`config.mk`:
```
export PLATFORM = asap7
export DESIGN_NAME = alu_unit
export DESIGN_NICKNAME = d
export VERILOG_FILES = /design/src/rtl/alu_pkg.sv /design/src/rtl/alu_muldiv_iter.sv /design/src/rtl/alu_unit.sv
export SDC_FILE = /design/constraint.sdc
export NUM_CORES = 1
export LEC_CHECK = 0
export BUFFER_PORTS_ARGS = -buffer_cell BUFx2_ASAP7_75t_R
export CORE_MARGIN = 2.5
export CORE_UTILIZATION = 60
export CORNER = BC
export CTS_CLUSTER_SIZE = 14
export DETAILED_ROUTE_END_ITERATION = 10
export GPL_ROUTABILITY_DRIVEN = 0
export PLACE_DENSITY_LB_ADDON = 0.05
export SLEW_MARGIN = 20
export SYNTH_ARGS = -nofsm -noshare
export SYNTH_HDL_FRONTEND = slang
export SYNTH_SLANG_ARGS = --single-unit
```
`constraint.sdc`:
```
# times in ps, capacitances in fF
create_clock -name clk -period 460 [get_ports clk]
set_clock_uncertainty 10 [all_clocks]
set_input_delay 69 -clock clk [delete_from_list [all_inputs] [get_ports clk]]
set_output_delay 69 -clock clk [all_outputs]
set_load 2 [all_outputs]
```
`src/rtl/alu_pkg.sv`:
```
`timescale 1ns/1ps
// Shared opcodes, FSM state encoding and default datapath width for the accumulator ALU.
package alu_pkg;

    localparam int ALU_WIDTH = 8;

    localparam logic [1:0] OP_ADD = 2'b00;
    localparam logic [1:0] OP_SUB = 2'b01;
    localparam logic [1:0] OP_MUL = 2'b10;
    localparam logic [1:0] OP_DIV = 2'b11;

    typedef enum logic [1:0] {
        ST_IDLE = 2'd0,
        ST_EXEC = 2'd1,
        ST_DONE = 2'd2
    } state_t;

endpackage

```
`src/rtl/alu_muldiv_iter.sv`:
```
`timescale 1ns/1ps
// Iterative unsigned MUL (shift-add) / DIV (restoring), one bit per cycle.
// Latency: WIDTH cycles after start; result/done are valid combinationally on the last iteration.
// No backpressure: start is only issued by the owning FSM while this unit is idle.
module alu_muldiv_iter
    import alu_pkg::*;
#(
    parameter int WIDTH = ALU_WIDTH
)
(
    input  logic             clk,
    input  logic             rst,
    input  logic             start,
    input  logic [1:0]       op,
    input  logic [WIDTH-1:0] a,
    input  logic [WIDTH-1:0] b,
    output logic [WIDTH-1:0] result,
    output logic             done
);

    localparam int CW = $clog2(WIDTH);
    localparam logic [CW-1:0] LAST = CW'(WIDTH - 1);

    logic             busy;
    logic             is_div;
    logic [CW-1:0]    cnt;
    logic [WIDTH-1:0] part;   // MUL: running product, DIV: partial remainder
    logic [WIDTH-1:0] sh;     // MUL: shifted multiplicand, DIV: dividend shifting into quotient
    logic [WIDTH-1:0] opnd;   // MUL: multiplier (shifts right), DIV: divisor (constant)

    logic [WIDTH-1:0] part_nxt;
    logic [WIDTH-1:0] sh_nxt;
    logic [WIDTH-1:0] opnd_nxt;
    logic [WIDTH:0]   rem_sh;
    logic [WIDTH:0]   diff;

    always_comb begin
        part_nxt = part;
        sh_nxt   = sh;
        opnd_nxt = opnd;
        rem_sh   = '0;
        diff     = '0;
        if (is_div) begin
            // A zero divisor never restores, so the quotient naturally saturates to all ones.
            rem_sh = {part, sh[WIDTH-1]};
            diff   = rem_sh - {1'b0, opnd};
            if (!diff[WIDTH]) begin
                part_nxt = diff[WIDTH-1:0];
                sh_nxt   = {sh[WIDTH-2:0], 1'b1};
            end else begin
                part_nxt = rem_sh[WIDTH-1:0];
                sh_nxt   = {sh[WIDTH-2:0], 1'b0};
            end
        end else begin
            part_nxt = part + (opnd[0] ? sh : '0);
            sh_nxt   = sh << 1;
            opnd_nxt = opnd >> 1;
        end
    end

    assign result = is_div ? sh_nxt : part_nxt;
    assign done   = busy && (cnt == LAST);

    always_ff @(posedge clk or negedge rst) begin
        if (!rst) begin
            busy   <= 1'b0;
            is_div <= 1'b0;
            cnt    <= '0;
            part   <= '0;
            sh     <= '0;
            opnd   <= '0;
        end else if (start) begin
            busy   <= 1'b1;
            is_div <= (op == OP_DIV);
            cnt    <= '0;
            part   <= '0;
            sh     <= a;
            opnd   <= b;
        end else if (busy) begin
            part <= part_nxt;
            sh   <= sh_nxt;
            opnd <= opnd_nxt;
            cnt  <= cnt + CW'(1);
            busy <= (cnt != LAST);
        end
    end

endmodule

```
`src/rtl/alu_unit.sv`:
```
`timescale 1ns/1ps
// Accumulator ALU: acc <= acc op in for ADD/SUB/MUL/DIV, with a one-cycle ready pulse.
// Latency: ADD/SUB complete at the accepting edge, MUL/DIV WIDTH edges later.
// valid is only sampled in IDLE; commands arriving while busy are dropped, not queued.
module alu_unit
    import alu_pkg::*;
#(
    parameter int WIDTH = ALU_WIDTH
)
(
    input  logic             clk,
    input  logic             rst,
    input  logic [WIDTH-1:0] in,
    input  logic [1:0]       op_codes,
    input  logic             valid,
    output logic [WIDTH-1:0] o,
    output logic             ready
);

    state_t           state;
    logic [WIDTH-1:0] acc;
    logic             md_start;
    logic [WIDTH-1:0] md_result;
    logic             md_done;

    assign md_start = (state == ST_IDLE) && valid && op_codes[1];
    assign o        = acc;

    alu_muldiv_iter #(.WIDTH(WIDTH)) u_muldiv (
        .clk    (clk),
        .rst    (rst),
        .start  (md_start),
        .op     (op_codes),
        .a      (acc),
        .b      (in),
        .result (md_result),
        .done   (md_done)
    );

    always_ff @(posedge clk or negedge rst) begin
        if (!rst) begin
            state <= ST_IDLE;
            acc   <= '0;
            ready <= 1'b0;
        end else begin
            ready <= 1'b0;
            case (state)
                ST_IDLE: begin
                    if (valid) begin
                        case (op_codes)
                            OP_ADD: begin
                                acc   <= acc + in;
                                ready <= 1'b1;
                                state <= ST_DONE;
                            end
                            OP_SUB: begin
                                acc   <= acc - in;
                                ready <= 1'b1;
                                state <= ST_DONE;
                            end
                            default: state <= ST_EXEC;
                        endcase
                    end
                end
                // The final iteration and the accumulator write share one edge.
                ST_EXEC: begin
                    if (md_done) begin
                        acc   <= md_result;
                        ready <= 1'b1;
                        state <= ST_DONE;
                    end
                end
                ST_DONE: state <= ST_IDLE;
                default: state <= ST_IDLE;
            endcase
        end
    end

endmodule

```
# --- Yosys cells after proc, flatten, opt, wreduce, memory -nomap -nowiden ---
# Index checks and enable logic that the tools add are counted.
totals:
  reg_bits: 40
  inputBits: 13
classes:
  muxes: 29
  reduce_logical: 11
  addsub: 5
  eq_ne: 9
op_table:
  columns: ["op", "n"]
  rows:
  - ["8-bit two-way mux", 13]
  - ["8-bit case mux with 2 select lines", 2]
  - ["8-bit adder", 2]
  - ["9-bit by 8-bit subtractor with 9-bit output", 1]
  - ["8-bit subtractor", 1]
  - ["1-bit two-way mux", 7]
  - ["2-bit two-way mux", 3]
  - ["3-bit two-way mux", 2]
  - ["2-bit != test (second input constant)", 3]
  - ["2-bit by 1-bit == test with 1-bit output (second input constant)", 2]
  - ["2-bit logical NOT", 2]
  - ["2-bit case mux with 2 select lines", 1]
  - ["2-bit AND reduction", 2]
  - ["4-bit AND reduction", 1]
  - ["2-bit nonzero test", 2]
  - ["3-bit by 1-bit adder with 3-bit output (second input constant)", 1]
  - ["3-bit == test (second input constant)", 1]
  - ["1-bit logical AND", 3]
  - ["3-bit by 1-bit != test with 1-bit output (second input constant)", 1]
  - ["3-bit != test (second input constant)", 1]
  - ["2-bit == test (second input constant)", 1]
  - ["1-bit case mux with 2 select lines", 1]
  - ["2-bit OR reduction", 1]

# --- Depth between registers and ports, before layout ---
# Gate-level depths: netlist of run 1.
logic_depth:
  word_depth: 6
  depth_mapped: 13

# --- Hierarchy ---
# From an unflattened synthesis of run 1, not the netlist that was laid out.
hier_totals:
  cells_unflattened: 419
  area_unflattened_um2: 54.310
by_module_without_submodules:
  columns: ["module", "n_inst", "seq_area_each_um2", "cells_each", "area_per_inst_um2"]
  rows:
  - ["alu_muldiv_iter", 1, 10.993, 304, 39.614]
  - ["alu_unit", 1, 4.170, 115, 14.697]

# --- Worst setup path before layout of run 1 ---
# No wires, ideal clock.
synth_path:
  kind: "register to register"
  from: "register u_muldiv.opnd[0]"
  to: "register u_muldiv.part[7]"
  slack_ps: 84.8
  stages_incl_launch_ff: 14
  t_arrival_ps: 349.7
  cell_sequence: "DFFASRHQNx1 BUFx2 OR3x1 FAx1 FAx1 NOR2x1 MAJx2 AO22x1 OA211x2 OR3x1 XNOR2x2 NAND2x1 OA211x2 AOI211x1"
synth_between:
  elab_chain_len: 5
  word_cells_on_any_way: 7
synth_rtl:
  columns: ["element", "line_no", "rtl"]
  rows:
  - ["start: declaration", "alu_muldiv_iter.sv:29", "logic [WIDTH-1:0] opnd;"]
  - ["start signal: assignment", "alu_muldiv_iter.sv:82", "opnd <= opnd_nxt;"]
  - ["9-bit by 8-bit subtractor with 9-bit output or 8-bit two-way mux (tied branches)", "alu_muldiv_iter.sv:46, alu_muldiv_iter.sv:55", null]
  - ["8-bit two-way mux or 8-bit adder (tied branches)", "alu_muldiv_iter.sv:47, alu_muldiv_iter.sv:55", null]
  - ["8-bit two-way mux *", "alu_muldiv_iter.sv:43", "if (is_div) begin"]
  - ["8-bit two-way mux *", "alu_muldiv_iter.sv:79", "end else if (busy) begin"]
  - ["8-bit two-way mux *", "alu_muldiv_iter.sv:72", "end else if (start) begin"]
  - ["end signal: assignment", "alu_muldiv_iter.sv:80", "part <= part_nxt;"]
  - ["end: declaration", "alu_muldiv_iter.sv:27", "logic [WIDTH-1:0] part;"]
# Mark *: on every way between the ends. The rest lies on a longest branch, timed or not. The select of a mux whose other input is x is not followed.
# A chain may end at the register's enable or synchronous reset.

# --- Final worst setup path of run 1 ---
# Same ends and word-level chain as after synthesis.

==> results.toml, run 1 <==
[route]
drc = 0
num_vias = 3600
wl_m2_um = 360
wl_per_cell_um = 2.092
m4_length_um = 112
viasPerCell = 7.362
wl_m3_um = 534
firstDrtPassIters = 3
ant_nets = 0
drtIter0Drc = 121
wl_um = 1023

[cts]
ctsHtreeMaxLevel = 2
clock_latency_ps = 41
clkTransAtPathRegs_ps = 30
cts_resized = 0
cts_num_sinks = 40
numCtsBuffers = 5
cts_root_buf = "BUFx2"
clk_path_buf_depth = 2
cts_tree = "done"
postCtsSetupBuffers = 0
hold_buffers = 0

[place]
place_ws_ps = 76.54
placed_area_sq_um = 53.42
dpl.hpwl_um = 770.8
io_buffers = 21
dp.cells = 482

[die]
io_pins = 22
die_h_um = 14.09
fp.dieW_um = 14.09
die_area_sq_um = 198.6
initial_core_util = 0.6370
rows = 32
core_sq_um = 77.92

[power]
finalPower_mw = 1.484
max-vdd-ir-drop_v = 0.007730
p_leak_nw = 28.61
power.density_nw_per_um2 = 27440

[synth]
syn_area_sq_um = 49.63
netlist_top_cells_count = "INVx1, AO21x1, DFFASRHQNx1"
synthFlopType = "DFFASRHQNx1"
synth_warnings = 1
synth.distinct_cells = 36
synth.ff_latch_count = 40
synth.area.top_cells = "DFFASRHQNx1, XNOR2x2, AO21x1"
synth.avg_cell_area_sq_um = 0.1327
synth_top_area_cell = "DFFASRHQNx1"
synth_top_area_share = 0.3055
synth_cells = 374
async_flop_share = 1.000
yosysSeqAreaShare = 0.3055
synth_most_common_cell = "INVx1"

[timing]
slew_viol_final = 0
rsz0062_at_grt = "no"
fmax_ghz = 2.552
hold_violations = 0
relSlewSlack = 0.4564
period_share = 0.8519
finalWorstSetupSlack_ps = 68.14
tightest_slew_ps = 173.9
period_needed_ps = 391.9
setup-violations-final = 0
setup_tns_ps = 0

[global_routing]
grt_max_degree = 41
gr-usage-all-layers = 0.06235
grt_pass1_wl_um = 1615
grt_pass1_vias = 3201
overflow = 0

[finish]
antenna_cells = 0
synthToLayoutAreaGrowth_pct = 9.020
fillers = 452
post-route-cell-area_sq_um = 54.11
final_cells = 489
drive_gt1_frac = 0.3412
nNetsFinal = 444

[worst_setup_path]
rrSetupSlack_ps = 68
slowest_stage = "FAx1"
critPathRequiredTime_ps = 476
arrival_ps = 408
max_stage_delay_ps = 52
path_class = "flop to flop"
crit_fanout = 12
path_cells = "BUFx3 -> OR2x2 -> FAx1 -> FAx1 -> NOR2x1 -> MAJx2 -> AO22x1 -> OA211x2 -> OR3x1 -> XNOR2x2 -> NAND2x1 -> OA211x2 -> AOI211x1"
startpoint_type = "flop"
cp-end-kind = "flop"

[run]
maxCapViolCount = 0

[hold_path]
hold_class = "flop to flop"

[outcome]
status = "completed"
## metal layers
metal  GRT usage  vias up  share of wire
M1             -     1345              -
M2        0.1401     2018           0.35
M3        0.1329      220           0.52
M4       0.01564       17           0.11
M5       0.01042        0          0.016
M6             0        0              0
M7             0        -              0
## power by group
group | internal (mW) | total (mW) | switching (mW)
sequential | 0.233 | 0.351 | 0.117
combinational | 0.573 | 1.06 | 0.485
clock | 0.0309 | 0.0755 | 0.0446
## placed cells by master, fill, tap and decap left out, types with 5 or more instances in the layout
cell | Yosys | routed
NAND2x1 | 26 | 26
AOI211x1 | 7 | 7
AND3x1 | 10 | 10
OAI21x1 | 12 | 12
TIEHIx1 | 1 | 40
INVx1 | 42 | 42
OR2x2 | 10 | 10
NOR2x1 | 15 | 15
MAJx2 | 10 | 10
OA21x2 | 15 | 15
DFFASRHQNx1 | 40 | 40
BUFx2 | 16 | 26
AO21x1 | 40 | 40
AND2x2 | 9 | 9
OR3x1 | 14 | 14
AO32x1 | 5 | 5
AO22x1 | 5 | 5
FAx1 | 6 | 6
XNOR2x2 | 25 | 25
XOR2x2 | 6 | 6
OA211x2 | 28 | 28
OA22x2 | 7 | 7
## area by class of cell
type	count	area (sq um)	share of cell area
multi-input cells	269	30.81	0.5694
flip-flops and latches	40	15.16	0.2802
inverters	44	1.954	0.03611
repair buffers	25	1.881	0.03476
well taps	64	1.866	0.03449
tie cells	40	1.750	0.03234
clock buffers	6	0.5978	0.01105
clock inverters	1	0.08748	0.001617
## registers in the layout, indices dropped and copies added (netlist names)
name	flops
o	8
ready	1
u_muldiv.opnd	8
u_muldiv.busy	1
u_muldiv.cnt	3
u_muldiv.part	8
u_muldiv.sh	8
state	2
u_muldiv.is_div	1
## final timing paths
path / start / to / cells after the start
hold reg to reg: o[2] / o[2] / 1
max in group asynchronous: rst / u_muldiv.opnd[3] / 1
setup / recovery: u_muldiv.opnd[0] / u_muldiv.part[7] / 13
setup reg to reg: u_muldiv.opnd[0] / u_muldiv.part[7] / 13
min in group asynchronous: rst / o[5] / 1
hold / removal: o[2] / o[2] / 1
## worst max-delay path, delay by kind of cell, from the launching register on
family,cells,cell delay [ps]
fa+ha+maj,3,104
xor+xnor,1,22
compound gates,4,96
flops,1,52
simple gates,4,66
buf+inv,1,25
## cell families after synthesis
family,Yosys count,synth area share
AO/OA/AOI/OAI,131,0.3005
flip-flops,40,0.3055
AND/OR/NAND/NOR,90,0.1654
buffers and inverters,64,0.07286
adder cells (fa/ha/maj),16,0.05112
other,1,0.0008813
XOR/XNOR,32,0.1037
## metrics by stage
| step | hold slack, ps | util |
|---|---|---|
| finish | 32.77 | 0.6944 |
| detailed placement | 32.76 | 0.6856 |
| CTS | 33.03 | 0.6944 |
| global placement | 31.62 | 0.6856 |
| global route | 32.95 | 0.6944 |
| floorplan | 30.08 | - |
No activity file was read; power rests on OpenSTA's default activity.
==> run 2, diff against run 1 <==
--- a/config.mk
+++ b/config.mk
@@ -5,11 +5,12 @@
 export SDC_FILE = /design/constraint.sdc
 export NUM_CORES = 1
 export LEC_CHECK = 0
+export ABC_AREA = 1
 export BUFFER_PORTS_ARGS = -buffer_cell BUFx2_ASAP7_75t_R
 export CORE_MARGIN = 2.5
 export CORE_UTILIZATION = 60
 export CORNER = BC
-export CTS_CLUSTER_SIZE = 14
+export CTS_CLUSTER_SIZE = 24
 export DETAILED_ROUTE_END_ITERATION = 10
 export GPL_ROUTABILITY_DRIVEN = 0
 export PLACE_DENSITY_LB_ADDON = 0.05
==> run 2 against run 1 <==
Against the previous run:
- worst setup slack gained 78 ps
- hold slack about the same
- sequential share of layout area shrank 2.5 points
- critical endpoint is now u_muldiv.part[3]
- combinational power shrank 96%
- wire length up 4.1%
- largest power group is now clock
- final area up 9.8%
- via count grew 7.2%
- critical path type unchanged
- synthesized cell count increased by 16%
==> results.toml, run 2 <==
[die]
die_area_sq_um = 210.7
die_h_um = 14.52
initial_core_util = 0.6264
core_sq_um = 86.75
rows = 34
fp.dieW_um = 14.52
io_pins = 22

[synth]
synth_cells = 434
synth_most_common_cell = "INVx1"
synth.ff_latch_count = 40
syn_area_sq_um = 54.34
synth.area.top_cells = "DFFASRHQNx1, AOI21x1, NAND2x1"
synth.avg_cell_area_sq_um = 0.1252
netlist_top_cells_count = "INVx1, NAND2x1, DFFASRHQNx1"
synth.distinct_cells = 42
async_flop_share = 1.000
yosysSeqAreaShare = 0.2790
synth_top_area_share = 0.2790
synthFlopType = "DFFASRHQNx1"
synth_warnings = 1
synth_top_area_cell = "DFFASRHQNx1"

[cts]
numCtsBuffers = 5
cts_tree = "done"
clock_latency_ps = 41
clk_path_buf_depth = 2
ctsHtreeMaxLevel = 2
clkTransAtPathRegs_ps = 31
postCtsSetupBuffers = 0
cts_resized = 0
cts_num_sinks = 40
cts_root_buf = "BUFx2"
hold_buffers = 0

[worst_setup_path]
worstSetupStartpoint = "u_muldiv.opnd[0]"
startpoint_type = "flop"
crit_fanout = 10
path_class = "flop to flop"
critPathRequiredTime_ps = 477
worstReg2RegStart = "u_muldiv.opnd[0]"
cp-end-kind = "flop"
arrival_ps = 331

[global_routing]
grt_max_degree = 41
grt_pass1_wl_um = 1776
gr-usage-all-layers = 0.06351
grt_pass1_vias = 3587
overflow = 0

[power]
p_clk_frac = 0.436
power.density_nw_per_um2 = 3655
power_frac_seq = 0.384
switchingPower_mw = 0.07519
internal_power_mw = 0.1418
p_sw_frac = 0.3465
finalPower_mw = 0.2170
max-vdd-ir-drop_v = 0.001373
p_leak_nw = 36.80
comb_power_share = 0.181

[finish]
antenna_cells = 0
nNetsFinal = 507
multiInputGateArea_sq_um = 34.67
register_area_sq_um = 15.16
drive_gt1_frac = 0.2393
mostFrequentLayoutCell = "INVx1"
synthToLayoutAreaGrowth_pct = 9.283
fillers = 508
final_cell_mix = "INVx1, NAND2x1, DFFASRHQNx1, TIEHIx1, NOR2x1"

[timing]
hold_violations = 0
setup-violations-final = 0
period_share = 0.6833
rsz0062_at_grt = "no"
finalWorstSetupSlack_ps = 145.7
slew_viol_final = 0
period_needed_ps = 314.3
fmax_ghz = 3.181
setup_tns_ps = 0
relSlewSlack = 0.5555
tightest_slew_ps = 142.2

[route]
wl_m3_um = 548
ant_nets = 0
viasPerCell = 6.930
wl_m2_um = 377
drc = 0
wl_per_cell_um = 1.912
num_vias = 3860
wl_um = 1065
firstDrtPassIters = 4
drtIter0Drc = 86
m4_length_um = 127

[outcome]
status = "completed"

[hold_path]
worstHoldStart = "op_codes[0]"
hold_class = "input port to flop"

[place]
place_ws_ps = 124.3
dpl.hpwl_um = 867.6
io_buffers = 21

[run]
maxCapViolCount = 0
==> run 2: worst paths after layout <==
kind                                    end  slack (ps)  depth (start not counted)
min reg2reg                u_muldiv.opnd[1]          44                          2
max reg2reg                u_muldiv.part[3]         146                         12
min                         u_muldiv.is_div          33                          2
max                        u_muldiv.part[3]         146                         12
max in group asynchronous              o[1]         372                          1
min in group asynchronous    u_muldiv.sh[4]          37                          1
==> run 2: final cells by class <==
| cell class | count | area share |
|---|---|---|
| Tap cell | 68 | 0.03339 |
| Clock buffer | 7 | 0.01399 |
| Multi-Input combinational cell | 309 | 0.5838 |
| Inverter | 70 | 0.05500 |
| Tie cell | 40 | 0.02946 |
| Timing Repair Buffer | 22 | 0.02725 |
| Clock inverter | 1 | 0.001719 |
| Sequential cell | 40 | 0.2553 |
==> run 2: stage by stage <==
step                      cell area [sq um]  cells  hold WS (ps)    util
after floorplan                       56.05    473         41.23       -
after global placement                58.45    549         43.13  0.6738
after detailed placement              58.45    549         42.83  0.6738
after CTS                             59.38    557         31.86  0.6845
after global routing                  59.38    557         30.43  0.6845
final                                 59.38    557         32.78  0.6845
==> run 2: power by group through the flow <==
stage                     clock network [mW]  registers, mW  logic (mW)
after floorplan                            0         0.0860      0.0305
after global placement                     0         0.0861      0.0388
after detailed placement                   0         0.0861      0.0392
after CTS                             0.0947         0.0833      0.0392
after global routing                  0.0980         0.0833      0.0412
final                                 0.0946         0.0833      0.0392
==> run 2: routing by layer <==
metal,vias up,part of all wire,global-route usage
M7,-,0,0
M6,0,0,0
M5,0,0.011,0.009905
M4,14,0.12,0.02432
M3,219,0.51,0.1298
M2,2155,0.35,0.1423
M1,1472,-,-
==> run 2: worst max-delay path: stages (launching register included) <==
cell and delay, ps:
DFFASRHQNx1 79, NOR2x1 23, FAx1 24, INVx1 19, AOI22x1 14, AO21x1 26
NAND2x2 10, AND3x4 23, NOR2x2 20, INVx5 13, NAND2x1 13, AOI21x1 11
OAI21x1 10
==> run 2: cells by family after synthesis <==
logic type | after synthesis | share of synthesized area
compound gates | 135 | 0.2809
xor+xnor | 19 | 0.05688
fa+ha+maj | 10 | 0.03220
buf+inv | 84 | 0.08210
flops | 40 | 0.2790
other cells | 1 | 0.0008049
simple gates | 145 | 0.2680
